**config.mk**
```make
export PLATFORM = ihp-sg13g2
export DESIGN_NAME = wb_interconnect_sharedbus_rr
export DESIGN_NICKNAME = d
export VERILOG_FILES = /design/src/rtl/wb_ic_pkg.sv /design/src/rtl/wb_rr_arbiter.sv /design/src/rtl/wb_interconnect_sharedbus_rr.sv
export SDC_FILE = /design/constraint.sdc
export NUM_CORES = 1
export LEC_CHECK = 0
export ABC_AREA = 0
export BUFFER_PORTS_ARGS = -buffer_cell sg13g2_buf_2
export CORE_MARGIN = 24
export CORE_UTILIZATION = 25
export CTS_CLUSTER_SIZE = 7
export DETAILED_ROUTE_END_ITERATION = 16
export HOLD_SLACK_MARGIN = 0.02
export PLACE_DENSITY = 0.94
export REMOVE_ABC_BUFFERS = 1
export SLEW_MARGIN = 30
export SYNTH_ARGS = -nofsm -noshare
export SYNTH_HDL_FRONTEND = slang
export SYNTH_SLANG_ARGS = --single-unit
```
**constraint.sdc**
```tcl
create_clock -name clk -period 1.15 [get_ports clk]
set_clock_uncertainty 0.15 [all_clocks]
set_input_delay 0.115 -clock clk [delete_from_list [all_inputs] [get_ports clk]]
set_output_delay 0.115 -clock clk [all_outputs]
set_load 0.05 [all_outputs]
```
**src/rtl/wb_ic_pkg.sv**
```systemverilog
// rtl/wb_ic_pkg.sv - shared types and address helpers for the shared-bus interconnect
package wb_ic_pkg;

    typedef enum logic {IDLE, BUSY} state_e;

    localparam int MAX_S  = 16;
    localparam int MAX_AW = 64;

    function automatic logic [3:0] onehot2idx(input logic [MAX_S-1:0] oh);
        logic [3:0] idx;
        idx = '0;
        for (int i = 0; i < MAX_S; i++) begin
            if (oh[i]) idx = idx | 4'(i);
        end
        return idx;
    endfunction

    // Windows are compared as an offset from the base so base+size may wrap safely.
    function automatic logic [MAX_S-1:0] addr_decode(
        input logic [MAX_AW-1:0]       adr,
        input logic [MAX_S*MAX_AW-1:0] base_addr,
        input logic [MAX_S*MAX_AW-1:0] size,
        input int                      n
    );
        logic [MAX_S-1:0]  ss;
        logic [MAX_AW-1:0] b;
        logic [MAX_AW-1:0] s;
        ss = '0;
        for (int i = 0; i < MAX_S; i++) begin
            b = base_addr[i*MAX_AW +: MAX_AW];
            s = size[i*MAX_AW +: MAX_AW];
            if (i < n && adr >= b && (adr - b) < s) ss[i] = 1'b1;
        end
        return ss;
    endfunction

endpackage

```
**src/rtl/wb_rr_arbiter.sv**
```systemverilog
// rtl/wb_rr_arbiter.sv - round-robin pointer and grant register for the shared bus
module wb_rr_arbiter #(
    parameter  int numm = 2,
    localparam int MW   = (numm > 1) ? $clog2(numm) : 1
) (
    input  logic            clk,
    input  logic            rst,
    input  logic [numm-1:0] req,
    input  logic            lock,
    output logic [MW-1:0]   gnt_idx,
    output logic            gnt_vld
);

    logic [MW-1:0] gnt_idx_q;
    logic [MW-1:0] last_idx_q;
    logic [MW-1:0] win;

    always_comb begin
        int  j;
        logic found;
        win   = '0;
        found = 1'b0;
        for (int k = 1; k <= numm; k++) begin
            j = int'(last_idx_q) + k;
            if (j >= numm) j = j - numm;
            if (!found && req[j]) begin
                win   = MW'(j);
                found = 1'b1;
            end
        end
    end

    assign gnt_vld = |req;
    assign gnt_idx = gnt_idx_q;

    // The pointer moves to the winner at grant time, so the next search starts after it.
    always_ff @(posedge clk) begin
        if (rst) begin
            gnt_idx_q  <= '0;
            last_idx_q <= MW'(numm - 1);
        end else if (!lock && gnt_vld) begin
            gnt_idx_q  <= win;
            last_idx_q <= win;
        end
    end

endmodule

```
**src/rtl/wb_interconnect_sharedbus_rr.sv**
```systemverilog
// rtl/wb_interconnect_sharedbus_rr.sv - Wishbone pipelined shared bus with round-robin bus lock
module wb_interconnect_sharedbus_rr
    import wb_ic_pkg::*;
#(
    parameter int               numm      = 2,
    parameter int               nums      = 2,
    parameter int               aw        = 32,
    parameter int               dw        = 32,
    parameter int               max_outst = 4,
    parameter logic [nums*aw-1:0] base_addr = '0,
    parameter logic [nums*aw-1:0] size      = '0
) (
    input  logic                   clk,
    input  logic                   rst,
    input  logic [numm-1:0]        wbm_cyc_i,
    input  logic [numm-1:0]        wbm_stb_i,
    input  logic [numm-1:0]        wbm_we_i,
    input  logic [numm*aw-1:0]     wbm_adr_i,
    input  logic [numm*dw/8-1:0]   wbm_sel_i,
    input  logic [numm*dw-1:0]     wbm_dat_i,
    output logic [numm*dw-1:0]     wbm_dat_o,
    output logic [numm-1:0]        wbm_ack_o,
    output logic [numm-1:0]        wbm_err_o,
    output logic [numm-1:0]        wbm_stall_o,
    output logic [nums-1:0]        wbs_cyc_o,
    output logic [nums-1:0]        wbs_stb_o,
    output logic [nums-1:0]        wbs_we_o,
    output logic [nums*aw-1:0]     wbs_adr_o,
    output logic [nums*dw/8-1:0]   wbs_sel_o,
    output logic [nums*dw-1:0]     wbs_dat_o,
    input  logic [nums*dw-1:0]     wbs_dat_i,
    input  logic [nums-1:0]        wbs_ack_i,
    input  logic [nums-1:0]        wbs_err_i,
    input  logic [nums-1:0]        wbs_stall_i
);

    localparam int MW   = (numm > 1) ? $clog2(numm) : 1;
    localparam int SW   = (nums > 1) ? $clog2(nums) : 1;
    localparam int CW   = $clog2(max_outst + 1);
    localparam int SELW = dw / 8;

    state_e          state_q, state_d;
    logic [CW-1:0]   cnt_q, cnt_d;
    logic [SW-1:0]   cur_s_q, cur_s_d;
    logic            err_pend_q, err_pend_d;
    logic [MW-1:0]   gnt_idx;
    logic            gnt_vld;
    logic            busy;

    logic                    m_cyc, m_stb, m_we;
    logic [aw-1:0]           m_adr;
    logic [SELW-1:0]         m_sel;
    logic [dw-1:0]           m_dat;
    logic [MAX_S*MAX_AW-1:0] base_w, size_w;
    logic [MAX_S-1:0]        ss_full;
    logic [nums-1:0]         ss, cur_oh;
    logic [SW-1:0]           sel_s;
    logic                    hit, cnt_nz, blocked, m_stall, accept, s_ack, s_err, resp;

    assign busy = (state_q == BUSY);

    wb_rr_arbiter #(.numm(numm)) u_arb (
        .clk     (clk),
        .rst     (rst),
        .req     (wbm_cyc_i),
        .lock    (busy),
        .gnt_idx (gnt_idx),
        .gnt_vld (gnt_vld)
    );

    assign m_cyc = wbm_cyc_i[gnt_idx];
    assign m_stb = wbm_stb_i[gnt_idx];
    assign m_we  = wbm_we_i[gnt_idx];
    assign m_adr = wbm_adr_i[int'(gnt_idx)*aw +: aw];
    assign m_sel = wbm_sel_i[int'(gnt_idx)*SELW +: SELW];
    assign m_dat = wbm_dat_i[int'(gnt_idx)*dw +: dw];

    always_comb begin
        base_w = '0;
        size_w = '0;
        for (int i = 0; i < nums; i++) begin
            base_w[i*MAX_AW +: MAX_AW] = MAX_AW'(base_addr[i*aw +: aw]);
            size_w[i*MAX_AW +: MAX_AW] = MAX_AW'(size[i*aw +: aw]);
        end
        cur_oh          = '0;
        cur_oh[cur_s_q] = 1'b1;
    end

    assign ss_full = addr_decode(MAX_AW'(m_adr), base_w, size_w, nums);
    assign ss      = ss_full[nums-1:0];
    assign hit     = |ss;
    assign sel_s   = SW'(onehot2idx(ss_full));
    assign cnt_nz  = (cnt_q != '0);

    // A pending unmapped error also blocks, so it never shares a cycle with a slave response.
    assign blocked = (cnt_q == CW'(max_outst)) | err_pend_q | (cnt_nz & (!hit | (ss != cur_oh)));
    assign m_stall = blocked | (hit & wbs_stall_i[sel_s]);
    assign accept  = busy & m_cyc & m_stb & !m_stall;
    assign s_ack   = wbs_ack_i[cur_s_q] & cnt_nz;
    assign s_err   = wbs_err_i[cur_s_q] & cnt_nz;
    assign resp    = busy & m_cyc & (s_ack | s_err | err_pend_q);

    always_comb begin
        wbm_stall_o = '1;
        wbm_ack_o   = '0;
        wbm_err_o   = '0;
        wbm_dat_o   = '0;
        wbs_cyc_o   = '0;
        wbs_stb_o   = '0;
        wbs_we_o    = '0;
        wbs_adr_o   = '0;
        wbs_sel_o   = '0;
        wbs_dat_o   = '0;
        if (busy) begin
            wbm_stall_o[gnt_idx]            = m_stall;
            wbm_ack_o[gnt_idx]              = m_cyc & s_ack;
            wbm_err_o[gnt_idx]              = m_cyc & (s_err | err_pend_q);
            wbm_dat_o[int'(gnt_idx)*dw +: dw] = wbs_dat_i[int'(cur_s_q)*dw +: dw];
            for (int i = 0; i < nums; i++) begin
                wbs_cyc_o[i] = m_cyc & (cnt_nz ? (SW'(i) == cur_s_q) : ss[i]);
                if (ss[i]) begin
                    wbs_stb_o[i]                 = m_cyc & m_stb & !blocked;
                    wbs_we_o[i]                  = m_we;
                    wbs_adr_o[i*aw +: aw]        = m_adr;
                    wbs_sel_o[i*SELW +: SELW]    = m_sel;
                    wbs_dat_o[i*dw +: dw]        = m_dat;
                end
            end
        end
    end

    always_comb begin
        state_d    = state_q;
        cnt_d      = cnt_q;
        cur_s_d    = cur_s_q;
        err_pend_d = err_pend_q;
        case (state_q)
            IDLE: begin
                if (gnt_vld) state_d = BUSY;
            end
            BUSY: begin
                if (!m_cyc) begin
                    state_d    = IDLE;
                    cnt_d      = '0;
                    err_pend_d = 1'b0;
                end else begin
                    if (accept && !resp)      cnt_d = cnt_q + CW'(1);
                    else if (resp && !accept) cnt_d = cnt_q - CW'(1);
                    if (accept && hit)        cur_s_d = sel_s;
                    if (err_pend_q)           err_pend_d = 1'b0;
                    if (accept && !hit)       err_pend_d = 1'b1;
                end
            end
            default: state_d = IDLE;
        endcase
    end

    always_ff @(posedge clk) begin
        if (rst) begin
            state_q    <= IDLE;
            cnt_q      <= '0;
            cur_s_q    <= '0;
            err_pend_q <= 1'b0;
        end else begin
            state_q    <= state_d;
            cnt_q      <= cnt_d;
            cur_s_q    <= cur_s_d;
            err_pend_q <= err_pend_d;
        end
    end

endmodule

```
# After elaboration in Yosys (flattened, before gate mapping)
# Index checks and enable logic that the tools add are counted.
# W data, S select, Z words.
[word_totals]
regBits = 8
in_bits = 214
out_inout_bits = 212
elab_cells = 135
[classes]
n_addsub = 7
order_cmp = 11
n_eq_ne = 3
shift = 6
muxes = 54
bitwise_logic = 28
reduce_logical = 20
[op_table]
columns = ["op", "n"]
rows = [
  ["$mux W64", 3],
  ["$shiftx A64 B7 Y32", 3],
  ["$mux W32", 4],
  ["$and A64 B64 Y64", 1],
  ["$ge A32 B3 Y1 const B", 2],
  ["$lt A32 B3 Y1 const B", 2],
  ["$shift A32 B33 Y64 const A", 1],
  ["$shiftx A32 B33 Y64", 1],
  ["$sub A32 B3 Y32 const B", 2],
  ["$mux W1", 33],
  ["$neg A6 Y33", 1],
  ["$ge A32 B1 Y1 const B", 1],
  ["$lt A32 B1 Y1 const B", 1],
  ["$and A1 B1 Y1", 14],
  ["$mux W2", 6],
  ["$logic_and A1 B1 Y1", 9],
  ["$mux W3", 3],
  ["$mux W8", 1],
  ["$shiftx A8 B4 Y4", 1],
  ["$logic_not A1 Y1", 7],
  ["$or A1 B1 Y1", 7],
  ["$lt A1 B2 Y1 const B", 3],
  ["$and A2 B2 Y2", 2],
  ["$mux W4", 1],
  ["other kinds (17)", 20],
]

# Logic depth before layout (Yosys ltp)
# Gate-level depths: netlist (run 1).
[depth]
ltp_word = 16
depth_mapped = 5
ltp_nobuf = 4

# By module
# From an unflattened synthesis (run 1), not the netlist that was laid out.
[unflattened]
hier_cells = 277
area_unflattened_um2 = 2578.1
[by_module_without_submodules]
columns = ["module", "instances", "cells_each", "area_each_um2", "seq_area_each_um2"]
rows = [
  ["wb_interconnect_sharedbus_rr", 1, 266, 2393.1, 244.9],
  ["wb_rr_arbiter", 1, 11, 185.0, 98.0],
]

# Least setup slack after synthesis (run 1)
# OpenSTA, ideal clock, no wires.
[synth_timing]
path_kind = "register to output"
startpoint = "register cnt_q[0]"
endpoint = "output port wbm_err_o[1]"
arrival_ns = 1.096
required_time_ns = 0.885
setup_slack_ns = -0.211
path_stages_with_launch = 4
n_path_buf = 0
cell_sequence = "dfrbpq_1 or3_1 a21oi_1 nor4_1"
[synth_between]
elab_chain_cells = 6
[synth_lines]
columns = ["element", "line", "text"]
rows = [
  ["from (decl)", "wb_interconnect_sharedbus_rr.sv:43", "logic [CW-1:0] cnt_q, cnt_d;"],
  ["from (signal assigned)", "wb_interconnect_sharedbus_rr.sv:166", "cnt_q <= cnt_d;"],
  ["$reduce_bool A3 Y1", "wb_interconnect_sharedbus_rr.sv:93", "assign cnt_nz = (cnt_q != '0);"],
  ["$and A1 B1 Y1", "wb_interconnect_sharedbus_rr.sv:100", "assign s_err = wbs_err_i[cur_s_q] & cnt_nz;"],
  ["$or A1 B1 Y1", "wb_interconnect_sharedbus_rr.sv:117", "wbm_err_o[gnt_idx] = m_cyc & (s_err | err_pend_q);"],
  ["$and A1 B1 Y1", "wb_interconnect_sharedbus_rr.sv:117", ""],
  ["$and A2 B2 Y2 (no source line)", "-", ""],
  ["$mux W2", "wb_interconnect_sharedbus_rr.sv:114", "if (busy) begin"],
  ["to (decl)", "wb_interconnect_sharedbus_rr.sv:23", "output logic [numm-1:0] wbm_err_o,"],
]
# Every way passes these cells.

# Worst setup path after layout (run 1)
[layout_timing]
startpoint = "register u_arb.gnt_idx_q, in the netlist u_arb.gnt_idx"
endpoint = "output port wbm_ack_o[0]"
[layout_between]
elab_chain_cells = 6
elab_cells_between_ends = 10
cone_classes = "order compare: 2; mux: 5; bitwise: 2; reduce/logical: 1"
[layout_lines]
columns = ["element", "line", "text"]
rows = [
  ["from (decl)", "wb_rr_arbiter.sv:14", "logic [MW-1:0] gnt_idx_q;"],
  ["from (signal assigned)", "wb_rr_arbiter.sv:42", "gnt_idx_q <= win;"],
  ["$lt A1 B2 Y1 (not written as such) / $ge A1 B1 Y1 (equally long branches)", "wb_interconnect_sharedbus_rr.sv:116", "wbm_ack_o[gnt_idx] = m_cyc & s_ack;"],
  ["$logic_and A1 B1 Y1 (not written as such)", "wb_interconnect_sharedbus_rr.sv:116", ""],
  ["$mux W1 (not written as such)", "wb_interconnect_sharedbus_rr.sv:116", ""],
  ["$demux W1 S1", "wb_interconnect_sharedbus_rr.sv:116", ""],
  ["$and A2 B2 Y2 (no source line) (*)", "-", ""],
  ["$mux W2 (*)", "wb_interconnect_sharedbus_rr.sv:114", ""],
  ["to (decl)", "wb_interconnect_sharedbus_rr.sv:22", "output logic [numm-1:0] wbm_ack_o,"],
]
# Every way passes the cells marked *; elsewhere a longest branch is shown, timed or not. The select of a mux whose other input is x is not followed.

==> results of run 1 <==
## synthesized netlist by cell type
cell             instances
sg13g2_a21o_1            3
sg13g2_a21oi_1           5
sg13g2_a21oi_2           1
sg13g2_a22oi_1           2
sg13g2_and2_1           66
sg13g2_and3_1            2
sg13g2_buf_1           141
sg13g2_buf_8             7
sg13g2_dfrbpq_1          7
sg13g2_inv_1             2
sg13g2_inv_2             1
sg13g2_mux2_1            1
sg13g2_nand2_1           7
sg13g2_nand2b_1          1
sg13g2_nand3_1           2
sg13g2_nor2_1            6
sg13g2_nor2_2            2
sg13g2_nor2b_1           5
sg13g2_nor3_1            8
sg13g2_nor4_1            2
sg13g2_nor4_2            1
sg13g2_o21ai_1           1
sg13g2_or2_1             1
sg13g2_or3_1             2
sg13g2_tiehi             1
sg13g2_tielo             1
## per-layer routing
metal / routed length (um) / share of wire (%) / global-route usage (%)
Metal5: 0 / 0 / 0
Metal4: 236 / 1.6 / 0
Metal2: 6630 / 44 / 16.3
Metal3: 8100 / 54 / 15.2
## sequential cells by signal, indices dropped and copies added, names as in the netlist
| register | count |
|---|---|
| busy | 1 |
| u_arb.gnt_idx | 1 |
| cnt_q | 3 |
| u_arb.last_idx_q | 1 |
| err_pend_q | 1 |
## worst min-delay path by stage
stage,from,end,slack (ns),cells after the start
after floorplan,rst,err_pend_q,0.02,1
after CTS,wbm_cyc_i[0],u_arb.gnt_idx,0.07,4
after detailed placement,rst,u_arb.gnt_idx,0.15,2
final,wbm_cyc_i[0],u_arb.gnt_idx,0.07,4
after global routing,wbm_cyc_i[0],u_arb.gnt_idx,0.09,4
after global placement,rst,err_pend_q,0.14,2
## power by group
| group | internal, W | switching [W] |
|---|---|---|
| sequential | 0.000342 | 0.00000573 |
| combinational | 0.000341 | 0.000828 |
| clock | 0.0000980 | 0.0000644 |
| total | 0.000781 | 0.000898 |
## kinds of logic after synthesis
kind of cell	share of synthesized area [%]
buffers and inverters	45.1
DFF	12.8
other	0.543
and+or+nand+nor	36.0
muxes	0.678
AOI/OAI and AO/OA	4.81
## timing repair
action | CTS | global route
hold buffers | 3 | 0
endpoints found under the hold margin | 4 | 0
setup endpoints to repair | 71 | 74
pin swaps | 38 | 12
gates resized for setup | 142 | 52
setup buffers | 11 | 8
## worst max-delay path, cell delays in order (launching register included)
cell and delay, ns:
sg13g2_dfrbpq_2 0.20, sg13g2_buf_8 0.08, sg13g2_mux2_1 0.15, sg13g2_nand3_1 0.13, sg13g2_buf_1 0.11, sg13g2_nor2_2 0.07, sg13g2_buf_8 0.10
## layout make-up
class                      instances  area [sq um]  area share (%)
tie                              148          1070            20.3
multi-input combinational        118          1180            22.3
clock inverter                     1          5.44           0.103
clock buffer                       3          43.5           0.822
timing repair buffer             152          2620            49.5
inverter                           3          21.8           0.411
sequential                         7           348            6.58
## metrics by stage
| step | power, W | hold WS (ns) | std cells | util (%) | worst slack [ns] |
|---|---|---|---|---|---|
| after CTS | 0.00157 | 0.0676 | 425 | 48.3 | -0.0929 |
| final | 0.00168 | 0.0749 | 432 | 52.2 | -0.131 |
| after floorplan | 0.00105 | 0.0177 | 276 | - | -0.359 |
| after detailed placement | 0.00124 | 0.152 | 407 | 36.9 | -0.0133 |
| after global routing | 0.00174 | 0.0909 | 432 | 52.2 | -0.198 |
| after global placement | 0.00123 | 0.143 | 407 | 36.9 | -0.00839 |
==> insert_results.sql, run 1 <==
INSERT INTO impl_metrics (metric_group, metric, value, unit) VALUES
('yosys', 'synth_cell_type_count', '26', ''),
('global_routing', 'antenna_found_initial', '0', ''),
('timing', 'post-route-min-period', '1.28', 'ns'),
('drt', 'number_of_vias_after_detailed_routing', '1795', ''),
('setup_path', 'timing.critical_path.to_type', 'primary output', ''),
('global_routing', 'grt_first_pass_wirelength', '18.8', 'mm'),
('finish', 'layout_common_cells', 'sg13g2_tielo (141), sg13g2_buf_8 (84), sg13g2_and2_1 (53)', ''),
('timing', 'finalHoldViolCount', '0', ''),
('drt', 'drt.antenna.violating_nets', '0', ''),
('drt', 'detail_route.first_pass.iterations', '4', ''),
('die', 'die_w', '151', 'um'),
('die', 'fp.dieH', '151', 'um'),
('min_path', 'min-delay-path-class', 'in2reg', ''),
('clock_network', 'clock_latency', '0.16', 'ns'),
('job', 'maxCapViolations', '0', ''),
('timing', 'timing.max_slew.rel_slack', '92.2', '%'),
('status', 'status', 'finished, violations left', ''),
('place', 'io_buffers', '110', ''),
('power_and_ir_drop', 'power_density', '317', 'nW/um^2'),
('power_and_ir_drop', 'leakage', '375', 'nW'),
('finish', 'area_growth_syn_to_layout', '98.0', '%'),
('timing', 'setup_slack', '-0.131', 'ns'),
('die', 'placement_rows', '26', ''),
('clock_network', 'cts_tree', 'done', ''),
('finish', 'layout.cell_area.non_filler', '5300', 'sq um'),
('drt', 'total_drc_errors_in_the_routed_layout', '0', ''),
('die', 'fp.dieArea', '22900', 'sq um'),
('place', 'detailedPlacementHpwl', '12.1', 'mm'),
('timing', 'timing_max_transition_violations_final', '0', ''),
('clock_network', 'clkTransAtPathRegs', '0.04', 'ns'),
('yosys', 'syn_area_per_cell', '9.62', 'sq um'),
('yosys', 'synth.top_cells.by_area', 'sg13g2_buf_1 (38%), sg13g2_and2_1 (22%), sg13g2_dfrbpq_1 (13%)', ''),
('yosys', 'synth_largest_type_area_fraction', '38.3', '%'),
('finish', 'antenna_cells', '0', ''),
('setup_path', 'worstRegToRegCells', '7', ''),
('timing', 'timing_worst_slew_pin_value', '0.195', 'ns'),
('timing', 'setup-violations-final', '65', ''),
('yosys', 'yosys.area.top_type', 'sg13g2_buf_1', ''),
('clock_network', 'cts_made_buffers', '3', ''),
('setup_path', 'setup.reg_to_reg.worst_slack', '0.02', 'ns'),
('timing', 'timing.setup.tns', '-3.12', 'ns'),
('setup_path', 'start_kind', 'flip-flop', ''),
('global_routing', 'globalRouteOverflowTotal', '0', ''),
('yosys', 'yosys_warnings', '1', ''),
('setup_path', 'critical_path_required', '0.88', 'ns'),
('finish', 'final_nets', '647', ''),
('drt', 'wl_per_cell', '34.6', 'um'),
('drt', 'final_routed_wirelength', '15.0', 'mm'),
('timing', 'rsz0062_at_grt', 'true', ''),
('setup_path', 'crit_type', 'reg2out', ''),
('finish', 'fillerInstances', '549', ''),
('timing', 'period_share', '111', '%'),
('yosys', 'yosys_register_bits', '7', ''),
('global_routing', 'grt_util_all_layers', '7.87', '%'),
('setup_path', 'critical_path.endpoint', 'wbm_ack_o[0]', ''),
('global_routing', 'vias_in_the_first_global_route', '1852', ''),
('yosys', 'synthCells', '278', ''),
('clock_network', 'clockBufferDepth', '2', ''),
('place', 'gpl.final_weighted_congestion', '0.699', ''),
('finish', 'final_layout_size_suffix_gt1_share', '37.3', '%'),
('clock_network', 'ctsHtreeMaxLevel', '1', ''),
('setup_path', 'worst_setup_path_startpoint', 'u_arb.gnt_idx', ''),
('setup_path', 'critical_path_arrival', '1.02', 'ns'),
('clock_network', 'cts_root_buffer', 'sg13g2_buf_4', ''),
('timing', 'max_freq', '781', 'MHz'),
('die', 'io_pins', '426', ''),
('yosys', 'synth_seq_area_share', '12.8', '%'),
('die', 'tapcell.inserted', '0', ''),
('yosys', 'netlist_area', '2670', 'sq um'),
('drt', 'vias_per_cell', '4.16', ''),
('status', 'violations', 'setup timing', ''),
('timing', 'number_of_max_fanout_violations_in_the_final_report', '0', ''),
('die', 'coreArea', '10100', 'sq um'),
('place', 'placedInstanceArea', '3740', 'sq um'),
('clock_network', 'cts_sinks', '7', ''),
('setup_path', 'rr_startpoint', 'u_arb.gnt_idx', ''),
('setup_path', 'worst_path_max_fanout', '4', ''),
('drt', 'drtIter0Drc', '124', ''),
('setup_path', 'reg2reg_to', 'cnt_q[1]', ''),
('global_routing', 'largest_net_degree_at_the_start_of_global_routing', '9', ''),
('power_and_ir_drop', 'irDropWorstVdd', '4390', 'uV'),
('finish', 'layout.cells.most_common', 'sg13g2_tielo', ''),
('die', 'initial_core_util', '26.4', '%');
(Power assumes the default switching activity.)
==> inputs of run 2 (changes only) <==
--- a/config.mk
+++ b/config.mk
@@ -14,6 +14,7 @@
 export HOLD_SLACK_MARGIN = 0.02
 export PLACE_DENSITY = 0.94
 export REMOVE_ABC_BUFFERS = 1
+export SKIP_LAST_GASP = 1
 export SLEW_MARGIN = 30
 export SYNTH_ARGS = -nofsm -noshare
 export SYNTH_HDL_FRONTEND = slang
==> insert_results.sql, run 2 (same netlist as run 1, synthesis figures left out) <==
INSERT INTO impl_metrics (metric_group, metric, value, unit) VALUES
('drt', 'wl_per_cell', '34.6', 'um'),
('setup_path', 'timing.critical_path.to_type', 'primary output', ''),
('drt', 'wl_metal4', '176', 'um'),
('place', 'io_buffers', '110', ''),
('power_and_ir_drop', 'power_density', '317', 'nW/um^2'),
('drt', 'total_drc_errors_in_the_routed_layout', '0', ''),
('timing', 'timing.max_slew.rel_slack', '92.6', '%'),
('power_and_ir_drop', 'p_sw_share', '53.5', '%'),
('place', 'gpl.final_weighted_congestion', '0.699', ''),
('die', 'fp.dieH', '151', 'um'),
('finish', 'largest_register_ffs', '3', ''),
('drt', 'vias_per_cell', '4.17', ''),
('setup_path', 'critical_path.endpoint', 'wbm_ack_o[0]', ''),
('timing', 'period_share', '111', '%'),
('timing', 'max_freq', '786', 'MHz'),
('global_routing', 'antenna_found_initial', '0', ''),
('finish', 'final_layout_size_suffix_gt1_share', '37.3', '%'),
('clock_network', 'clkTransAtPathRegs', '0.04', 'ns'),
('drt', 'detail_route.first_pass.iterations', '4', ''),
('clock_network', 'cts_made_buffers', '3', ''),
('finish', 'antenna_cells', '0', ''),
('clock_network', 'cts_sinks', '7', ''),
('die', 'fp.dieArea', '22900', 'sq um'),
('finish', 'final_nets', '647', ''),
('setup_path', 'critical_path_required', '0.88', 'ns'),
('setup_path', 'rr_startpoint', 'u_arb.gnt_idx', ''),
('die', 'placement_rows', '26', ''),
('timing', 'setup-violations-final', '61', ''),
('timing', 'timing_worst_slew_pin_value', '0.186', 'ns'),
('status', 'status', 'finished, violations left', ''),
('drt', 'routed-wl-metal3', '8.10', 'mm'),
('global_routing', 'globalRouteOverflowTotal', '0', ''),
('drt', 'detail_route.wirelength.metal2', '6.65', 'mm'),
('timing', 'post-route-min-period', '1.27', 'ns'),
('setup_path', 'reg2reg_to', 'cnt_q[1]', ''),
('drt', 'drtIter0Drc', '112', ''),
('place', 'detailedPlacementHpwl', '12.1', 'mm'),
('timing', 'rsz0062_at_grt', 'true', ''),
('clock_network', 'ctsHtreeMaxLevel', '1', ''),
('power_and_ir_drop', 'power.share.clock', '9.7', '%'),
('power_and_ir_drop', 'share_comb_of_total_power', '69.6', '%'),
('setup_path', 'worst_setup_path_startpoint', 'u_arb.gnt_idx', ''),
('power_and_ir_drop', 'leakage', '375', 'nW'),
('finish', 'layout.cells.most_common', 'sg13g2_tielo', ''),
('finish', 'area_growth_syn_to_layout', '97.8', '%'),
('drt', 'number_of_vias_after_detailed_routing', '1801', ''),
('power_and_ir_drop', 'internal_portion_of_total_power', '0.000781', 'W'),
('timing', 'setup_slack', '-0.122', 'ns'),
('min_path', 'min-delay-path-class', 'in2reg', ''),
('clock_network', 'cts_tree', 'done', ''),
('finish', 'layout_common_cells', 'sg13g2_tielo (141), sg13g2_buf_8 (84), sg13g2_and2_1 (53)', ''),
('job', 'maxCapViolations', '0', ''),
('die', 'io_pins', '426', ''),
('finish', 'final_core_utilization', '52.2', '%'),
('global_routing', 'grt_util_all_layers', '7.86', '%'),
('power_and_ir_drop', 'irDropWorstVdd', '4390', 'uV'),
('global_routing', 'vias_in_the_first_global_route', '1858', ''),
('setup_path', 'critical_path_arrival', '1.01', 'ns'),
('drt', 'final_routed_wirelength', '14.9', 'mm'),
('status', 'violations', 'setup timing', ''),
('setup_path', 'start_kind', 'flip-flop', ''),
('global_routing', 'largest_net_degree_at_the_start_of_global_routing', '9', ''),
('setup_path', 'setup.reg_to_reg.worst_slack', '0.02', 'ns'),
('power_and_ir_drop', 'power', '0.00168', 'W'),
('timing', 'timing_max_transition_violations_final', '0', ''),
('finish', 'layout.area.seq', '348', 'sq um'),
('die', 'coreArea', '10100', 'sq um'),
('timing', 'finalHoldViolCount', '0', ''),
('clock_network', 'clock_latency', '0.16', 'ns'),
('drt', 'drt.antenna.violating_nets', '0', ''),
('power_and_ir_drop', 'seq_power_share', '20.7', '%'),
('finish', 'multi_input_comb_area', '1180', 'sq um'),
('finish', 'regMostFlops', 'cnt_q', ''),
('setup_path', 'crit_type', 'reg2out', ''),
('finish', 'fillerInstances', '547', ''),
('setup_path', 'worst_path_max_fanout', '4', ''),
('clock_network', 'cts_root_buffer', 'sg13g2_buf_4', ''),
('power_and_ir_drop', 'power_switching', '0.000898', 'W'),
('timing', 'number_of_max_fanout_violations_in_the_final_report', '0', ''),
('global_routing', 'grt_first_pass_wirelength', '18.8', 'mm'),
('die', 'die_w', '151', 'um'),
('die', 'tapcell.inserted', '0', ''),
('clock_network', 'clockBufferDepth', '2', ''),
('setup_path', 'worstRegToRegCells', '7', ''),
('die', 'initial_core_util', '26.4', '%');
run 2: repair_timing:
action                     in CTS  in global routing
setup buffers                  11                  8
setup endpoints to repair      71                 74
hold buffers                    3                  0
gates resized for setup       139                 54
cloned                          0                  0
pin swaps                      38                 13
hold endpoints to repair        4                  0
run 2: stage by stage:
| stage | hold WS, ns | instance area [sq um] | setup TNS [ns] | setup WS, ns | instances |
|---|---|---|---|---|---|
| 4_1_cts | 0.0676 | 4880 | -1.09 | -0.0929 | 425 |
| 5_1_grt | 0.0909 | 5290 | -7.38 | -0.198 | 432 |
| 6_report | 0.0750 | 5290 | -3.09 | -0.122 | 432 |
| 2_1_floorplan | 0.0177 | 2550 | -3.47 | -0.359 | 276 |
| 3_5_place_dp | 0.152 | 3740 | -0.0770 | -0.0133 | 407 |
| 3_3_place_gp | 0.143 | 3740 | -0.0270 | -0.00839 | 407 |
run 2: per-layer routing:
layer | part of all wire, % | GRT usage, %
Metal3 | 54 | 15.2
Metal4 | 1.2 | 0
Metal5 | 0 | 0
Metal2 | 45 | 16.2
run 2: layout make-up:
type                       instances  area share (%)
inverter                           3           0.412
multi-input combinational        118            22.4
tie                              148            20.3
timing repair buffer             152            49.4
sequential                         7            6.58
clock inverter                     1           0.103
clock buffer                       3           0.823
run 2: worst min-delay path by stage:
| stage | start | endpoint | slack (ns) | cells past startpoint |
|---|---|---|---|---|
| finish | wbm_cyc_i[0] | u_arb.gnt_idx | 0.08 | 4 |
| floorplan | rst | err_pend_q | 0.02 | 1 |
| detailed placement | rst | u_arb.gnt_idx | 0.15 | 2 |
| global placement | rst | err_pend_q | 0.14 | 2 |
| global route | wbm_cyc_i[0] | u_arb.gnt_idx | 0.09 | 4 |
| CTS | wbm_cyc_i[0] | u_arb.gnt_idx | 0.07 | 4 |
run 2: power by group through the flow:
| stage | logic (W) | registers [W] | clock network (W) |
|---|---|---|---|
| 2_1_floorplan | 0.000696 | 0.000352 | 0 |
| 3_3_place_gp | 0.000880 | 0.000348 | 0 |
| 3_5_place_dp | 0.000888 | 0.000349 | 0 |
| 4_1_cts | 0.00106 | 0.000347 | 0.000164 |
| 5_1_grt | 0.00122 | 0.000348 | 0.000178 |
| 6_report | 0.00117 | 0.000347 | 0.000162 |
run 2: critical path, cell delays in order (launching register included):
cell,delay (ns)
sg13g2_dfrbpq_2,0.20
sg13g2_buf_8,0.08
sg13g2_mux2_1,0.16
sg13g2_nand3_1,0.13
sg13g2_buf_1,0.11
sg13g2_nor2_2,0.07
sg13g2_buf_8,0.10
==> inputs of run 3 (changes only) <==
--- a/config.mk
+++ b/config.mk
@@ -12,7 +12,7 @@
 export CTS_CLUSTER_SIZE = 7
 export DETAILED_ROUTE_END_ITERATION = 16
 export HOLD_SLACK_MARGIN = 0.02
-export PLACE_DENSITY = 0.94
+export PLACE_DENSITY = 0.92
 export REMOVE_ABC_BUFFERS = 1
 export SKIP_LAST_GASP = 1
 export SLEW_MARGIN = 30
==> insert_results.sql, run 3 (same netlist as run 1, synthesis figures left out) <==
INSERT INTO impl_metrics (metric_group, metric, value, unit) VALUES
('status', 'status', 'finished, violations left', ''),
('status', 'violations', 'setup timing', ''),
('power_and_ir_drop', 'leakage', '376', 'nW'),
('drt', 'drtIter0Drc', '141', ''),
('die', 'tapcell.inserted', '0', ''),
('setup_path', 'critical-path-max-stage-delay', '0.21', 'ns'),
('power_and_ir_drop', 'power_density', '317', 'nW/um^2'),
('setup_path', 'timing.critical_path.buf_inv', '1', ''),
('timing', 'post-route-min-period', '1.21', 'ns'),
('timing', 'number_of_max_fanout_violations_in_the_final_report', '0', ''),
('finish', 'largest_register_ffs', '3', ''),
('drt', 'drt.antenna.violating_nets', '0', ''),
('timing', 'rsz0062_at_grt', 'true', ''),
('clock_network', 'cts_root_buffer', 'sg13g2_buf_4', ''),
('drt', 'top_signal_layer_used', 'Metal4', ''),
('clock_network', 'clock_latency', '0.16', 'ns'),
('drt', 'final_routed_wirelength', '14.3', 'mm'),
('drt', 'vias_per_cell', '4.15', ''),
('setup_path', 'timing.critical_path.to_type', 'primary output', ''),
('power_and_ir_drop', 'irDropWorstVdd', '8170', 'uV'),
('finish', 'area_growth_syn_to_layout', '98.0', '%'),
('finish', 'layout_common_cells', 'sg13g2_tielo (141), sg13g2_buf_8 (76), sg13g2_and2_1 (55)', ''),
('setup_path', 'critPathSlowestCell', 'sg13g2_dfrbpq_2', ''),
('timing', 'max_freq', '828', 'MHz'),
('finish', 'antenna_cells', '0', ''),
('finish', 'final_nets', '642', ''),
('die', 'io_pins', '426', ''),
('finish', 'fillerInstances', '551', ''),
('clock_network', 'cts_sinks', '7', ''),
('clock_network', 'cts_tree', 'done', ''),
('finish', 'final_cell_count_no_fill', '427', ''),
('finish', 'layout.cells.most_common', 'sg13g2_tielo', ''),
('timing', 'timing_worst_slew_pin_value', '0.178', 'ns'),
('global_routing', 'globalRouteOverflowTotal', '0', ''),
('die', 'placement_rows', '26', ''),
('setup_path', 'timing.critical_path.max_delay_family', 'simple AND/OR/NAND/NOR gates', ''),
('finish', 'regMostFlops', 'cnt_q', ''),
('place', 'gpl.final_weighted_congestion', '0.683', ''),
('finish', 'final_core_utilization', '52.2', '%'),
('setup_path', 'critical_path_required', '0.88', 'ns'),
('timing', 'period_share', '105', '%'),
('drt', 'routed-wl-metal3', '7.98', 'mm'),
('power_and_ir_drop', 'power', '0.00168', 'W'),
('die', 'fp.dieH', '151', 'um'),
('place', 'placedCellCount', '405', ''),
('timing', 'timing.setup.tns', '-1.13', 'ns'),
('timing', 'setup-violations-final', '53', ''),
('place', 'io_buffers', '110', ''),
('global_routing', 'antenna_found_initial', '0', ''),
('place', 'detailedPlacementHpwl', '11.9', 'mm'),
('clock_network', 'clockBufferDepth', '2', ''),
('drt', 'wl_metal4', '208', 'um'),
('setup_path', 'crit_type', 'reg2out', ''),
('timing', 'finalHoldViolCount', '0', ''),
('drt', 'detail_route.first_pass.iterations', '4', ''),
('job', 'maxCapViolations', '0', ''),
('setup_path', 'cp_cell_sequence', 'mux2_1 > nand3_1 > nor2_1 > buf_4', ''),
('global_routing', 'largest_net_degree_at_the_start_of_global_routing', '9', ''),
('timing', 'timing.max_slew.rel_slack', '92.9', '%'),
('global_routing', 'grt_util_all_layers', '7.53', '%'),
('drt', 'wl_per_cell', '33.4', 'um'),
('min_path', 'min-delay-path-class', 'in2reg', ''),
('clock_network', 'cts_made_buffers', '3', ''),
('setup_path', 'critical_path_arrival', '0.94', 'ns'),
('global_routing', 'vias_in_the_first_global_route', '1830', ''),
('die', 'fp.dieArea', '22900', 'sq um'),
('drt', 'total_drc_errors_in_the_routed_layout', '0', ''),
('setup_path', 'worst_path_max_fanout', '5', ''),
('die', 'coreArea', '10100', 'sq um'),
('drt', 'number_of_vias_after_detailed_routing', '1773', ''),
('timing', 'timing_max_transition_violations_final', '0', ''),
('die', 'die_w', '151', 'um'),
('timing', 'setup_slack', '-0.0578', 'ns'),
('clock_network', 'clkTransAtPathRegs', '0.03', 'ns'),
('die', 'initial_core_util', '26.4', '%'),
('drt', 'detail_route.wirelength.metal2', '6.09', 'mm'),
('setup_path', 'start_kind', 'flip-flop', ''),
('finish', 'final_layout_size_suffix_gt1_share', '37.9', '%'),
('global_routing', 'grt_first_pass_wirelength', '18.1', 'mm'),
('clock_network', 'ctsHtreeMaxLevel', '1', '');
==> run 3: cell count changes in the layout (fill, tap and decap cells not counted), sizes merged <==
| cell | change |
|---|---|
| buf | -5 |
| dlygate4sd2 | -1 |
| dlygate4sd3 | +1 |
==> run 3: tightest hold or removal path, cell delays in order <==
cell	delay [ns]
sg13g2_buf_2	0.08
sg13g2_nand2_1	0.07
sg13g2_a22oi_1	0.07
sg13g2_nor2_1	0.04
==> run 3: power breakdown <==
group          total (W)  internal [W]  switching, W
Sequential      0.000348      0.000342    0.00000634
Clock           0.000160     0.0000979     0.0000619
Combinational    0.00117      0.000347      0.000825
Total            0.00168      0.000786      0.000893
==> run 3: path summary, 6_finish.rpt <==
| kind | cells after the start | end | slack, ns | start |
|---|---|---|---|---|
| worst max-delay path | 4 | wbm_ack_o[0] | -0.06 | u_arb.gnt_idx |
| worst min register to register | 2 | u_arb.last_idx_q | 0.19 | u_arb.last_idx_q |
| worst min-delay path | 4 | u_arb.gnt_idx | 0.08 | wbm_cyc_i[0] |
| worst max register to register | 7 | cnt_q[1] | 0 | u_arb.gnt_idx |
==> run 3: timing repair <==
action | CTS | global route
pin swaps | 29 | 34
endpoints found under the hold margin | 4 | 0
setup buffers | 6 | 10
setup endpoints to repair | 62 | 71
gates resized for setup | 116 | 80
hold buffers | 3 | 0
==> run 3: layer usage <==
layer   GRT usage [%]  up-vias
Metal1              -      876
Metal2           14.8      850
Metal3           15.0       47
Metal4         0.0966        0
Metal5              0        -
==> run 3: cell type report <==
cell class	count	area, sq um	share of cell area [%]
timing repair buffer	147	2600	49.1
inverter	3	25.4	0.480
tie	148	1070	20.3
multi-input combinational	118	1200	22.6
clock inverter	1	5.44	0.103
sequential	7	348	6.58
clock buffer	3	43.5	0.822
==> run 3: through the flow <==
step | setup slack [ns] | area [sq um] | hold slack, ns
6_report | -0.0578 | 5290 | 0.0821
4_1_cts | -0.0522 | 4640 | 0.0829
2_1_floorplan | -0.359 | 2550 | 0.0177
3_5_place_dp | -0.129 | 3720 | 0.155
3_3_place_gp | -0.0299 | 3700 | 0.150
5_1_grt | -0.117 | 5290 | 0.0912
